==> src/rtl/memory_lsu_if.sv <==
// +-----------------------------------------------------------------------+
// | memory_lsu_if : data-memory req/gnt/rvalid bus between LSU and memory |
// | Rev 1.0                                                                |
// +-----------------------------------------------------------------------+
`default_nettype none

interface memory_lsu_if #(
  parameter int ADDR_W = 32
) ();
  logic              dmem_req;
  logic              dmem_we;
  logic [ADDR_W-1:0] dmem_addr;
  logic [3:0]        dmem_be;
  logic [31:0]       dmem_wdata;
  logic              dmem_gnt;
  logic              dmem_rvalid;
  logic [31:0]       dmem_rdata;

  modport master (
    output dmem_req, dmem_we, dmem_addr, dmem_be, dmem_wdata,
    input  dmem_gnt, dmem_rvalid, dmem_rdata
  );

  modport slave (
    input  dmem_req, dmem_we, dmem_addr, dmem_be, dmem_wdata,
    output dmem_gnt, dmem_rvalid, dmem_rdata
  );
endinterface

`default_nettype wire

==> src/rtl/memory_lsu.sv <==
// +-----------------------------------------------------------------------+
// | memory_lsu : memory-stage load/store unit, one outstanding access     |
// | Rev 1.0                                                                |
// +-----------------------------------------------------------------------+
`default_nettype none

module memory_lsu #(
  parameter int ADDR_W = 32
) (
  input  wire logic              clk_i,
  input  wire logic              rst_ni,
  input  wire logic              mem_valid_mr_i,
  input  wire logic              mem_read_mr_i,
  input  wire logic              mem_write_mr_i,
  input  wire logic [2:0]        funct3_mr_i,
  input  wire logic [ADDR_W-1:0] addr_mr_i,
  input  wire logic [31:0]       write_data_mr_i,
  input  wire logic              flush_i,
  memory_lsu_if.master           dmem,
  output      logic [31:0]       load_data_mr_o,
  output      logic              misaligned_o,
  output      logic              stall_o
);

  typedef enum logic [1:0] {
    IDLE        = 2'd0,
    WAIT_GNT    = 2'd1,
    WAIT_RVALID = 2'd2,
    DRAIN       = 2'd3
  } state_t;

  state_t      state, state_next;
  logic [31:0] load_q;
  logic        mem_op;
  logic        access;
  logic        req;
  logic        stall;
  logic        load_done;
  logic        use_rdata;
  logic [1:0]  size;
  logic [7:0]  rbyte;
  logic [15:0] rhalf;
  logic [31:0] load_fmt;
  logic [31:0] wdata;
  logic [3:0]  be;

  assign size   = funct3_mr_i[1:0];
  assign mem_op = mem_valid_mr_i & (mem_read_mr_i | mem_write_mr_i);

  assign misaligned_o = mem_op & (((size == 2'b01) & addr_mr_i[0]) |
                                  ((size == 2'b10) & (addr_mr_i[1:0] != 2'b00)));
  assign access = mem_op & ~misaligned_o & ~flush_i;

  always_comb begin
    be    = 4'b0000;
    wdata = write_data_mr_i;
    case (size)
      2'b00: begin
        be    = 4'b0001 << addr_mr_i[1:0];
        wdata = {4{write_data_mr_i[7:0]}};
      end
      2'b01: begin
        be    = 4'b0011 << {addr_mr_i[1], 1'b0};
        wdata = {2{write_data_mr_i[15:0]}};
      end
      default: be = 4'b1111;
    endcase
    if (!mem_op) be = 4'b0000;
  end

  always_comb begin
    rbyte = dmem.dmem_rdata[7:0];
    case (addr_mr_i[1:0])
      2'b01:   rbyte = dmem.dmem_rdata[15:8];
      2'b10:   rbyte = dmem.dmem_rdata[23:16];
      2'b11:   rbyte = dmem.dmem_rdata[31:24];
      default: rbyte = dmem.dmem_rdata[7:0];
    endcase
    rhalf = addr_mr_i[1] ? dmem.dmem_rdata[31:16] : dmem.dmem_rdata[15:0];
    case (size)
      2'b00:   load_fmt = {{24{~funct3_mr_i[2] & rbyte[7]}}, rbyte};
      2'b01:   load_fmt = {{16{~funct3_mr_i[2] & rhalf[15]}}, rhalf};
      default: load_fmt = dmem.dmem_rdata;
    endcase
  end

  always_ff @(posedge clk_i or negedge rst_ni) begin
    if (!rst_ni) begin
      state  <= IDLE;
      load_q <= 32'h0;
    end else begin
      state <= state_next;
      if (load_done) load_q <= load_fmt;
    end
  end

  always_comb begin
    state_next = state;
    req        = 1'b0;
    stall      = 1'b0;
    load_done  = 1'b0;
    case (state)
      // IDLE and WAIT_GNT resolve a grant identically; losing the access
      // (flush or dropped valid) while waiting for grant abandons the request.
      IDLE, WAIT_GNT: begin
        state_next = IDLE;
        if (access) begin
          req = 1'b1;
          if (dmem.dmem_gnt) begin
            if (mem_read_mr_i) begin
              if (dmem.dmem_rvalid) begin
                load_done = 1'b1;
              end else begin
                state_next = WAIT_RVALID;
                stall      = 1'b1;
              end
            end
          end else begin
            state_next = WAIT_GNT;
            stall      = 1'b1;
          end
        end
      end
      WAIT_RVALID: begin
        if (dmem.dmem_rvalid) begin
          load_done  = 1'b1;
          state_next = IDLE;
        end else if (flush_i) begin
          state_next = DRAIN;
        end else begin
          stall = 1'b1;
        end
      end
      DRAIN: begin
        // A new access waits here until the stale read response has gone by.
        stall = access;
        if (dmem.dmem_rvalid) state_next = IDLE;
      end
      default: state_next = IDLE;
    endcase
  end

  assign use_rdata = ((state == IDLE) & dmem.dmem_rvalid) | load_done;

  assign load_data_mr_o   = use_rdata ? load_fmt : load_q;
  assign stall_o          = stall & rst_ni;
  assign dmem.dmem_req    = req & rst_ni;
  assign dmem.dmem_we     = mem_write_mr_i & mem_op;
  assign dmem.dmem_addr   = {addr_mr_i[ADDR_W-1:2], 2'b00};
  assign dmem.dmem_be     = be;
  assign dmem.dmem_wdata  = wdata;

endmodule

`default_nettype wire

==> src/flat_wrapper.sv <==
// flat-port wrapper written by rule: the top's interface ports become plain ports
module memory_lsu_flat 
#(
  parameter int ADDR_W = 32
)
  (clk_i, rst_ni, mem_valid_mr_i, mem_read_mr_i, mem_write_mr_i, funct3_mr_i, addr_mr_i, write_data_mr_i, flush_i, load_data_mr_o, misaligned_o, stall_o, dmem_dmem_req, dmem_dmem_we, dmem_dmem_addr, dmem_dmem_be, dmem_dmem_wdata, dmem_dmem_gnt, dmem_dmem_rvalid, dmem_dmem_rdata);
  memory_lsu_if #(.ADDR_W(ADDR_W)) dmem_i ();
  input  wire logic clk_i;
  input  wire logic rst_ni;
  input  wire logic mem_valid_mr_i;
  input  wire logic mem_read_mr_i;
  input  wire logic mem_write_mr_i;
  input  wire logic [2:0] funct3_mr_i;
  input  wire logic [ADDR_W-1:0] addr_mr_i;
  input  wire logic [31:0] write_data_mr_i;
  input  wire logic flush_i;
  output      logic [31:0] load_data_mr_o;
  output      logic misaligned_o;
  output      logic stall_o;
  output wire logic [$bits(dmem_i.dmem_req)-1:0] dmem_dmem_req;
  output wire logic [$bits(dmem_i.dmem_we)-1:0] dmem_dmem_we;
  output wire logic [$bits(dmem_i.dmem_addr)-1:0] dmem_dmem_addr;
  output wire logic [$bits(dmem_i.dmem_be)-1:0] dmem_dmem_be;
  output wire logic [$bits(dmem_i.dmem_wdata)-1:0] dmem_dmem_wdata;
  input wire logic [$bits(dmem_i.dmem_gnt)-1:0] dmem_dmem_gnt;
  input wire logic [$bits(dmem_i.dmem_rvalid)-1:0] dmem_dmem_rvalid;
  input wire logic [$bits(dmem_i.dmem_rdata)-1:0] dmem_dmem_rdata;
  assign dmem_dmem_req = dmem_i.dmem_req;
  assign dmem_dmem_we = dmem_i.dmem_we;
  assign dmem_dmem_addr = dmem_i.dmem_addr;
  assign dmem_dmem_be = dmem_i.dmem_be;
  assign dmem_dmem_wdata = dmem_i.dmem_wdata;
  assign dmem_i.dmem_gnt = dmem_dmem_gnt;
  assign dmem_i.dmem_rvalid = dmem_dmem_rvalid;
  assign dmem_i.dmem_rdata = dmem_dmem_rdata;
  memory_lsu #(.ADDR_W(ADDR_W)) u_core (.clk_i(clk_i), .rst_ni(rst_ni), .mem_valid_mr_i(mem_valid_mr_i), .mem_read_mr_i(mem_read_mr_i), .mem_write_mr_i(mem_write_mr_i), .funct3_mr_i(funct3_mr_i), .addr_mr_i(addr_mr_i), .write_data_mr_i(write_data_mr_i), .flush_i(flush_i), .dmem(dmem_i), .load_data_mr_o(load_data_mr_o), .misaligned_o(misaligned_o), .stall_o(stall_o));
endmodule
==> config.mk <==
export PLATFORM = asap7
export DESIGN_NAME = memory_lsu_flat
export DESIGN_NICKNAME = d
export VERILOG_FILES = /design/src/rtl/memory_lsu_if.sv /design/src/rtl/memory_lsu.sv /design/src/flat_wrapper.sv
export SDC_FILE = /design/constraint.sdc
export NUM_CORES = 1
export LEC_CHECK = 0
export ABC_AREA = 1
export BUFFER_PORTS_ARGS = -buffer_cell BUFx2_ASAP7_75t_R
export CORE_ASPECT_RATIO = 1.5
export CORE_MARGIN = 2.5
export CORE_UTILIZATION = 55
export CORNER = WC
export DETAILED_ROUTE_END_ITERATION = 10
export PLACE_DENSITY = 0.89
export SYNTH_ARGS = -nofsm -noshare
export SYNTH_HDL_FRONTEND = slang
export SYNTH_SLANG_ARGS = --single-unit
==> constraint.sdc <==
# times in ps, capacitances in fF
create_clock -name clk_i -period 590 [get_ports clk_i]
set_clock_uncertainty 20 [all_clocks]
set_input_delay 29.5 -clock clk_i [delete_from_list [all_inputs] [get_ports clk_i]]
set_output_delay 29.5 -clock clk_i [all_outputs]
set_load 2 [all_outputs]
* Word-level counts from Yosys, hierarchy flattened
Index checks and enable logic that the tools add are counted.
Word-level totals: flip-flop bits (word level) 34, word-level logic and storage cells 66, output and inout port bits 104
Cells by class: equal/unequal tests 10, shift operators 2, reductions and logical operators 5, bitwise logic cells 18, mux-type cells 29
Operator list (count):
- one-hot mux 32 bit (2 select lines) | 2
- two-way mux 32 bit | 1
- one-hot mux 8 bit (3 select lines) | 1
- two-way mux 16 bit | 1
- two-way mux 2 bit | 7
- AND 1 bit | 12
- two-way mux 1 bit | 12
- equality test 2 bit, second input constant | 5
- one-hot mux 4 bit (2 select lines) | 1
- equality test 2 x 1 -> 1 bit, second input constant | 3
- one-hot mux 2 bit (3 select lines) | 1
- logical NOT 2 bit | 2
- two-way mux 4 bit | 1
- left shift 1 x 2 -> 4 bit, first input constant | 1
- left shift 2 x 2 -> 4 bit, first input constant | 1
- != test 3 bit, second input constant | 1
- inverter 1 bit | 3
- bitwise OR 1 bit | 3
- one-hot mux 1 bit (3 select lines) | 1
- != test 2 bit, second input constant | 1
- one-hot mux 1 bit (2 select lines) | 1
- AND reduction 2 bit | 1
- nonzero test 2 bit | 1
- OR reduction 2 bit | 1

* Longest topological paths before layout
Gate-level depths: netlist of the first run.
word-level depth 11, gate-level depth with buffers 10, depth with buffers taken out 8

* Worst setup path before layout of the first run
No wires, ideal clock.
path type register to register, from register u_core.state[1], to register u_core.load_q[4], path buffers 1, cell stages (with the launch flop) 7, path slack 195.1 ps, library setup time 35.9 ps, required time 534.1 ps, data arrival time 339.0 ps, period minus slack after synthesis 394.9 ps, cell sequence DFFASRHQNx1 AND3x1 NAND3x1 AOI21x1 BUFx3 NAND2x1 NAND2x2
Between the ends: longest elaborated chain between the ends 3
Ends and longest elaborated chain:
- from (decl) | line memory_lsu.sv:32 | state_t state, state_next;
- from (signal assigned) | line memory_lsu.sv:92 | state <= state_next;
- equality test 2 x 1 -> 1 bit / logical NOT 2 bit (equally long branches) | line memory_lsu.sv:102 | case (state)
- OR reduction 2 bit | line memory_lsu.sv:102
- one-hot mux 1 bit (2 select lines) (*) | line memory_lsu.sv:102
- to (signal assigned) | line memory_lsu.sv:93 | if (load_done) load_q <= load_fmt;
- to (decl) | line memory_lsu.sv:33 | logic [31:0] load_q;
Every way passes the cells marked *; elsewhere a longest branch is shown, timed or not. A chain may end at the register's enable or synchronous reset.

* Worst setup path in the final report of the first run
from register u_core.state[1], to output load_data_mr_o[4]
Between the ends: longest elaborated chain between the ends 5
Ends and longest elaborated chain:
- equality test 2 x 1 -> 1 bit / logical NOT 2 bit (equally long branches) | line memory_lsu.sv:102, memory_lsu.sv:143
- OR reduction 2 bit | line memory_lsu.sv:102
- one-hot mux 1 bit (2 select lines) | line memory_lsu.sv:102
- bitwise OR 1 bit (*) | line memory_lsu.sv:143 | assign use_rdata = ((state == IDLE) & dmem.dmem_rvalid) | load_done;
- two-way mux 32 bit (*) | line memory_lsu.sv:145 | assign load_data_mr_o = use_rdata ? load_fmt : load_q;
- to (decl) | line flat_wrapper.sv:17 | output logic [31:0] load_data_mr_o;
Marked as above.

==> impl_metrics.json, run 1 <==
{
  "drcViolationCount": 0,
  "wl_per_cell_um": 2.222,
  "vias": 5316,
  "yosysWarnings": 1,
  "path_class": "reg2out",
  "worst_pin_slew_ps": 266.9,
  "synth_xor_area_frac": 0,
  "drt_iter0_drc": 153,
  "io_buffers": 148,
  "dieHeight_um": 18.38,
  "cp_common_cell": "NAND2x1",
  "place_ws_ps": 54.51,
  "reg2reg_from": "u_core.state[1]",
  "grt_pass1_wl_mm": 2.770,
  "fillers": 611,
  "drv_slew": 0,
  "start_kind": "register",
  "routed_wl_mm": 1.811,
  "holdPathStages": 5,
  "synth_seq_area_share": 0.1964,
  "synth_top_area_frac": 0.1964,
  "numCtsBuffers": 5,
  "ys_seq_elements": 34,
  "placed_area_um2": 74.69,
  "drive_above_1_share": 0.3880,
  "core-area_um2": 114.8,
  "cts_tree": "built",
  "p_per_area_nw_per_um2": 4255,
  "setup-tns-final_ps": 0,
  "synth-async-reset-ratio": 1.000,
  "ant_nets": 0,
  "ff2ff_setup_slack_ps": 109,
  "num_rows": 48,
  "grt_pass1_vias": 5276,
  "stdcell_count": 815,
  "grt-ovfl-total": 0,
  "cts_root_buf": "BUFx4",
  "dr.pass1.iters": 4,
  "r2r_cells": 6,
  "status": "complete, no violations",
  "hp-start": "dmem_dmem_rdata[0]",
  "synth_cell_type_count": 29,
  "peakVddDrop_mv": 1.274,
  "clk_latency_ps": 80,
  "post-route-cell-area_um2": 76.95,
  "cp.required_ps": 541,
  "max_cap_violations": 0,
  "dp_hpwl_mm": 1.501,
  "hold_path_class": "in2reg",
  "ios": 211,
  "die_area_um2": 255.7,
  "track_usage": 0.08447,
  "crit_path_top_delay_cell": "DFFASRHQNx1",
  "synth_area_leaders": "DFFASRHQNx1 (20%), NAND2x1 (19%), OAI21x1 (17%)",
  "setup_slack_ps": 25.34,
  "fmax_mhz": 1771,
  "rsz0062_at_grt": "false",
  "synthAdderAreaFrac": 0,
  "synth_comb_area_leader": "simple AND/OR/NAND/NOR gates",
  "avgSynthCellArea_um2": 0.1145,
  "nets": 826,
  "synth_top_area_cell": "DFFASRHQNx1",
  "clock_path_buffers": 2,
  "fin_crit_sh": 0.9571,
  "n_antenna_cell": 0,
  "hold_path_end": "u_core.load_q[0]",
  "initial_core_util": 0.5716,
  "ys.flop_type": "DFFASRHQNx1",
  "finalHoldViolCount": 0,
  "cts.clk_slew.worst_paths_ps": 32,
  "r2r-end": "u_core.load_q[5]",
  "synthToLayoutAreaGrowth_pct": 17.29,
  "fin_crit_ps": 564.7,
  "fp.dieW_um": 13.92,
  "dp.cells": 786,
  "grt_max_degree": 49,
  "path_cells": "AND3x1 -> NAND3x1 -> AOI21x1 -> BUFx5 -> NAND2x1 -> NAND2x1 -> BUFx2",
  "crit_arrival_ps": 515,
  "synth_area_um2": 65.61,
  "leakagePower_nw": 757.6,
  "cts.sinks": 34,
  "h-tree-depth": 2,
  "critPathMaxFanout": 32,
  "synth_simple_gate_area_frac": 0.3842,
  "max_slew_margin": 0.1660,
  "setup_viol_count_final": 0,
  "slowest_delay_ps": 114,
  "end_kind": "output port",
  "gp_congestion": 0.5882,
  "cts_resized": 0,
  "synth_cells": 573,
  "via_per_inst": 6.523,
  "synth_compound_area_frac": 0.2709
}
==> metrics by stage <==
stage	hold slack [ps]	utilization	total power [W]
after floorplan	-18.75	-	0.0002581
after global placement	36.04	0.6508	0.0002909
after detailed placement	36.05	0.6508	0.0002956
after CTS	0.3327	0.6705	0.0003292
after global routing	0.4917	0.6705	0.0003417
final	1.818	0.6705	0.0003274
==> cells in the final DEF (no fill, tap or decap) <==
cell	synthesis	routed
BUFx2	55	177
NAND2x1	140	140
OAI21x1	96	96
INVx1	46	45
NAND2x2	41	41
AND2x2	37	37
DFFASRHQNx1	34	34
TIEHIx1	1	34
AO21x1	31	31
AOI21x1	18	18
NOR2x1	10	10
NAND3x1	9	9
AO221x1	8	8
AND3x1	7	7
BUFx4	0	5
INVx4	3	4
BUFx5	3	4
OA21x2	3	3
BUFx3	6	3
NOR3x1	2	2
OR2x2	2	2
AOI22x1	2	2
OR3x1	2	2
TIELOx1	1	2
NOR2x2	1	1
INVx5	1	1
BUFx6f	8	1
==> cells in the mapped netlist, types with 2 or more instances <==
| cell type | instances |
|---|---|
| BUFx6f | 8 |
| BUFx4f | 2 |
| OR2x2 | 2 |
| BUFx3 | 6 |
| OAI21x1 | 96 |
| OR3x1 | 2 |
| BUFx5 | 3 |
| DFFASRHQNx1 | 34 |
| BUFx2 | 55 |
| NOR2x1 | 10 |
| NOR3x1 | 2 |
| INVx1 | 46 |
| OA21x2 | 3 |
| AOI21x1 | 18 |
| NAND2x2 | 41 |
| AO221x1 | 8 |
| AND2x2 | 37 |
| AO21x1 | 31 |
| AOI22x1 | 2 |
| AND3x1 | 7 |
| INVx4 | 3 |
| NAND3x1 | 9 |
| NAND2x1 | 140 |
| BUFx12f | 3 |
==> area by class of cell <==
cell class              instances  area (um2)  area share
inverters                      50       2.420     0.03145
flip-flops and latches         34       12.89      0.1675
multi-input cells             409       42.98      0.5585
tie cells                      36       1.575     0.02046
well taps                      96       2.799     0.03638
repair buffers                183       13.63      0.1772
clock buffers                   7      0.6561    0.008526
==> worst max-delay path: cells and delay by family, from the launching register on <==
family | cells | cell delay [ps]
compound gates | 1 | 22
buf+inv | 2 | 110
simple gates | 4 | 164
flops | 1 | 114
==> timing repair <==
item                                    in CTS  in global routing
hold buffers                                22                  0
endpoints found under the setup margin       0                  0
setup buffers                                0                  0
hold endpoints to repair                    33                  0
==> metal layers <==
layer  up-vias  wire length, um  global-route usage
M6           0                4            0.002385
M5          18               83             0.02698
M7           -                0                   0
M4          96              358             0.07582
M1        2039                -                   -
M2        2748              492              0.1366
M3         415              872              0.1729
==> worst max-delay path by stage <==
| stage | from | endpoint | slack (ps) | depth (start not counted) |
|---|---|---|---|---|
| after floorplan | u_core.state[1] | u_core.load_q[4] | 195 | 6 |
| after detailed placement | addr_mr_i[1] | load_data_mr_o[22] | 55 | 9 |
| final | u_core.state[1] | load_data_mr_o[4] | 25 | 7 |
| after CTS | u_core.state[1] | load_data_mr_o[4] | 34 | 7 |
| after global routing | u_core.state[1] | load_data_mr_o[4] | 6 | 7 |
| after global placement | addr_mr_i[1] | load_data_mr_o[21] | 70 | 9 |
==> logic make-up after synthesis <==
family | Yosys count
other | 2
AO/OA/AOI/OAI | 158
flip-flops | 34
AND/OR/NAND/NOR | 251
buffers and inverters | 128
==> power breakdown <==
part	total [W]	internal (W)	switching [W]
clock network	0.0000322	0.0000145	0.0000176
logic	0.000205	0.0000828	0.000122
registers	0.0000902	0.0000831	0.00000700
==> flip-flops by register name, indices dropped and copies added, names as in the netlist <==
name / cells
u_core.state: 2
u_core.load_q: 32
(Power assumes the default switching activity.)
==> run 2: changes to the inputs <==
--- a/config.mk
+++ b/config.mk
@@ -7,12 +7,14 @@
 export LEC_CHECK = 0
 export ABC_AREA = 1
 export BUFFER_PORTS_ARGS = -buffer_cell BUFx2_ASAP7_75t_R
+export CELL_PAD_IN_SITES_DETAIL_PLACEMENT = 1
+export CELL_PAD_IN_SITES_GLOBAL_PLACEMENT = 1
 export CORE_ASPECT_RATIO = 1.5
 export CORE_MARGIN = 2.5
-export CORE_UTILIZATION = 55
+export CORE_UTILIZATION = 40
 export CORNER = WC
 export DETAILED_ROUTE_END_ITERATION = 10
-export PLACE_DENSITY = 0.89
+export PLACE_DENSITY_LB_ADDON = 0.15
 export SYNTH_ARGS = -nofsm -noshare
 export SYNTH_HDL_FRONTEND = slang
 export SYNTH_SLANG_ARGS = --single-unit
==> run 2 against run 1 <==
Combinational power is essentially flat. Critical endpoint is now load_data_mr_o[10]. Fmax grew 2.9%. Non-clock buffer count shrank 1. Clock-buffer cell count is the same. Utilization shrank 19 points. Critical path depth is the same.
==> impl_metrics.json, run 2 (synthesis results as in run 1) <==
{
  "h-tree-depth": 2,
  "fin_util": 0.4853,
  "track_usage": 0.07276,
  "path_class": "reg2out",
  "topRoutingLayerUsed": "M6",
  "setup_viol_count_final": 0,
  "wl_m4_um": 335,
  "setup_slack_ps": 41.08,
  "crit_arrival_ps": 499,
  "max_slew_margin": 0.1638,
  "status": "complete, no violations",
  "drt_iter0_drc": 72,
  "end_kind": "output port",
  "cts_root_buf": "BUFx4",
  "drive_above_1_share": 0.3872,
  "critPathMaxFanout": 32,
  "routed_wl_mm": 1.969,
  "slowest_delay_ps": 114,
  "numCtsBuffers": 5,
  "cp.required_ps": 541,
  "cts_setup_buffers": 0,
  "worst_pin_slew_ps": 267.6,
  "p_per_area_nw_per_um2": 4215,
  "cp_top_family": "simple AND/OR/NAND/NOR gates",
  "io_buffers": 148,
  "cts.clk_slew.worst_paths_ps": 31,
  "rsz0062_at_grt": "false",
  "gp_congestion": 0.5684,
  "cts.sinks": 34,
  "grt_pass1_wl_mm": 2.981,
  "final_cell_mix": "BUFx2 (178), NAND2x1 (140), OAI21x1 (96), INVx1 (45), NAND2x2 (41)",
  "drv_slew": 0,
  "crit_path_top_delay_cell": "DFFASRHQNx1",
  "drcViolationCount": 0,
  "grt-ovfl-total": 0,
  "crit_buf_inv": 2,
  "largest_reg_flops": 32,
  "cts_tree": "built",
  "finalHoldViolCount": 0,
  "place_ws_ps": 50.21,
  "grt_max_degree": 47,
  "largestRegisters": "u_core.load_q: 32 flops, u_core.state: 2 flops",
  "num_rows": 57,
  "ant_nets": 0,
  "dieHeight_um": 20.69,
  "setup-tns-final_ps": 0,
  "clk_latency_ps": 80,
  "max_cap_violations": 0,
  "regMostFlops": "u_core.load_q",
  "fp.dieW_um": 15.46,
  "initial_core_util": 0.4112,
  "vias": 5268,
  "grt_pass1_vias": 5366,
  "clock_path_buffers": 2,
  "synthToLayoutAreaGrowth_pct": 18.02,
  "wl_per_cell_um": 2.367,
  "cp_common_cell": "NAND2x1",
  "wl_m3_um": 927,
  "peakVddDrop_mv": 1.528,
  "fmax_mhz": 1822,
  "fin_crit_ps": 548.9,
  "dr.pass1.iters": 4,
  "m2_length_um": 625,
  "die_area_um2": 319.7,
  "dp_hpwl_mm": 1.609,
  "leakagePower_nw": 754.5,
  "fin_crit_sh": 0.9304,
  "core-area_um2": 159.6,
  "via_per_inst": 6.332,
  "n_antenna_cell": 0,
  "nets": 825,
  "ff2ff_setup_slack_ps": 145,
  "ios": 211,
  "path_cells": "AND3x1 -> NAND3x1 -> AOI21x1 -> BUFx6f -> NAND2x1 -> NAND2x1 -> BUFx2",
  "power.total_w": 0.0003264,
  "final_common_cell": "BUFx2",
  "start_kind": "register",
  "hold_path_class": "in2async"
}
## run 2: worst paths after layout
path                                      from                  to  depth (start not counted)
max                            u_core.state[1]  load_data_mr_o[10]                          7
min                                     rst_ni   u_core.load_q[11]                          3
max reg2reg                    u_core.state[1]    u_core.load_q[9]                          6
min reg2reg                  u_core.load_q[18]   u_core.load_q[18]                          3
max in group asynchronous               rst_ni   u_core.load_q[28]                          3
min in group clk_i         dmem_dmem_rdata[26]   u_core.load_q[26]                          5
## run 2: layout make-up
class	count	area (um2)
multi-input cells	409	42.98
clock buffers	7	0.6561
fillers	1236	82.13
well taps	114	3.324
inverters	50	2.420
repair buffers	182	13.59
tie cells	36	1.575
flip-flops and latches	34	12.89
## run 2: worst min-delay path: stages
cell	delay [ps]
BUFx2	19
BUFx2	35
BUFx2	65
## run 2: power by group
| part | internal, W | switching, W |
|---|---|---|
| sequential | 0.0000831 | 0.00000714 |
| clock | 0.0000145 | 0.0000176 |
| combinational | 0.0000827 | 0.000121 |
| total | 0.000180 | 0.000145 |
## run 2: per-layer routing
metal	track usage	vias up
M5	0.01987	16
M7	0	-
M2	0.1248	2857
M1	-	2037
M6	0.002058	0
M4	0.06628	98
M3	0.1450	260
## run 2: stage by stage
stage | hold slack [ps] | instances | cell area, um2
CTS | 0.1555 | 832 | 77.41
global route | 2.335 | 832 | 77.43
detailed placement | 32.88 | 804 | 75.22
global placement | 32.86 | 804 | 75.22
finish | 0.1980 | 832 | 77.43
floorplan | -18.75 | 607 | 67.10
## run 2: what timing repair did
item	4_1_cts	5_1_grt
endpoints found under the hold margin	29	0
hold buffers	21	0
endpoints found under the setup margin	0	1
resized for setup	0	1
==> run 3: changes to the inputs <==
--- a/config.mk
+++ b/config.mk
@@ -14,7 +14,7 @@
 export CORE_UTILIZATION = 40
 export CORNER = WC
 export DETAILED_ROUTE_END_ITERATION = 10
-export PLACE_DENSITY_LB_ADDON = 0.15
+export PLACE_DENSITY_LB_ADDON = 0.1
 export SYNTH_ARGS = -nofsm -noshare
 export SYNTH_HDL_FRONTEND = slang
 export SYNTH_SLANG_ARGS = --single-unit
==> run 3 against run 2 <==
Sequential power barely moved. Final cell count increased by 0.12%. Wire length grew 4.0%. First-iteration DRC count grew 65%. Global-route usage increased by 0.24 points. Critical endpoint is now load_data_mr_o[3]. Highest routed layer unchanged.
==> impl_metrics.json, run 3 (synthesis results as in run 1) <==
{
  "status": "complete, no violations",
  "r2r-end": "u_core.load_q[4]",
  "drt_iter0_drc": 119,
  "initial_core_util": 0.4112,
  "stdcell_count": 833,
  "seq_area_um2": 12.89,
  "cts_root_buf": "BUFx4",
  "nets": 825,
  "hold_path_end": "u_core.load_q[21]",
  "critPathMaxFanout": 32,
  "cts_resized": 0,
  "h-tree-depth": 2,
  "n_antenna_cell": 0,
  "cts.hold.buffers_added": 21,
  "worst_pin_slew_ps": 276.3,
  "rsz0062_at_grt": "false",
  "hp-start": "dmem_dmem_rdata[21]",
  "setup-tns-final_ps": 0,
  "drv_slew": 0,
  "regMostFlops": "u_core.load_q",
  "ant_nets": 0,
  "fillers": 1260,
  "fin_util": 0.4867,
  "fin_crit_sh": 0.9687,
  "cts.sinks": 34,
  "r2r_cells": 6,
  "wl_m4_um": 358,
  "fmax_mhz": 1750,
  "crit_path_top_delay_cell": "DFFASRHQNx1",
  "reg2reg_from": "u_core.state[1]",
  "end_kind": "output port",
  "wl_per_cell_um": 2.459,
  "place_ws_ps": 44.94,
  "fp.dieW_um": 15.46,
  "numCtsBuffers": 5,
  "drive_above_1_share": 0.3880,
  "path_class": "reg2out",
  "cts_setup_buffers": 0,
  "grt_pass1_vias": 5316,
  "via_per_inst": 6.435,
  "wl_m3_um": 947,
  "drcViolationCount": 0,
  "finalHoldViolCount": 0,
  "max_slew_margin": 0.1365,
  "m2_length_um": 607,
  "fin_crit_ps": 571.5,
  "grt-ovfl-total": 0,
  "start_kind": "register",
  "holdWs_ps": 1.253,
  "cts.clk_slew.worst_paths_ps": 33,
  "max_cap_violations": 0,
  "holdPathStages": 5,
  "dieHeight_um": 20.69,
  "largestRegisters": "u_core.load_q: 32 flops, u_core.state: 2 flops",
  "clk_latency_ps": 80,
  "slowest_delay_ps": 118,
  "synthToLayoutAreaGrowth_pct": 18.36,
  "ios": 211,
  "crit_buf_inv": 2,
  "routed_wl_mm": 2.048,
  "gp_congestion": 0.5853,
  "hold_path_class": "in2reg",
  "dp.cells": 803,
  "num_rows": 57,
  "die_area_um2": 319.7,
  "ff2ff_setup_slack_ps": 92,
  "path_cells": "AND3x1 -> NAND3x1 -> AOI21x1 -> BUFx5 -> NAND2x1 -> NAND2x1 -> BUFx2",
  "grt_pass1_wl_mm": 3.054,
  "grt_max_degree": 44,
  "cp.required_ps": 541,
  "p_per_area_nw_per_um2": 4328,
  "final_common_cell": "BUFx2",
  "track_usage": 0.07513,
  "setup_slack_ps": 18.47,
  "core-area_um2": 159.6,
  "vias": 5360,
  "peakVddDrop_mv": 1.633,
  "dr.pass1.iters": 4,
  "final_cell_mix": "BUFx2 (177), NAND2x1 (140), OAI21x1 (96), INVx1 (45), NAND2x2 (41)",
  "setup_viol_count_final": 0,
  "largest_reg_flops": 32,
  "crit_arrival_ps": 522,
  "clock_path_buffers": 2,
  "cp_common_cell": "NAND2x1",
  "cp_top_family": "simple AND/OR/NAND/NOR gates",
  "multi_input_area_um2": 42.98,
  "leakagePower_nw": 757.0,
  "dp_hpwl_mm": 1.647,
  "io_buffers": 148,
  "cts_tree": "built"
}
## run 3: final cells by class
type                            instances  share of cell area
Inverter                               50             0.03117
Multi-Input combinational cell        409              0.5535
Clock buffer                            8             0.01239
Timing Repair Buffer                  182              0.1739
Tie cell                               36             0.02028
Tap cell                              114             0.04281
Sequential cell                        34              0.1660
## run 3: power breakdown
part           switching (W)  internal, W  total (W)
Clock              0.0000189    0.0000232  0.0000421
Combinational       0.000121    0.0000826   0.000204
Sequential        0.00000687    0.0000831  0.0000900
## run 3: metal layers
metal  track usage  share of wire
M7               0              0
M5         0.03055          0.063
M6        0.002994         0.0024
M3          0.1488           0.46
M4         0.06773           0.17
M2          0.1212           0.30
## run 3: worst register-to-register path, stage by stage, from the launching register on
cell and delay, ps:
DFFASRHQNx1 118, AND3x1 74, NAND3x1 33, AOI21x1 23
BUFx3 98, NAND2x1 80, NAND2x2 24
## run 3: worst max path at each step
stage | start | cells past startpoint | end | slack, ps
3_3_place_gp | addr_mr_i[1] | 9 | load_data_mr_o[28] | 59
6_report | u_core.state[1] | 7 | load_data_mr_o[3] | 18
2_1_floorplan | u_core.state[1] | 6 | u_core.load_q[4] | 195
5_1_grt | u_core.state[1] | 7 | load_data_mr_o[3] | 1
4_1_cts | u_core.state[1] | 7 | load_data_mr_o[25] | 25
3_5_place_dp | addr_mr_i[1] | 9 | load_data_mr_o[25] | 45
## run 3: stage by stage
stage	cell area (um2)	power (W)
floorplan	67.10	0.0002581
global placement	75.09	0.0002931
detailed placement	75.09	0.0002966
CTS	77.58	0.0003404
global route	77.65	0.0003519
finish	77.65	0.0003361
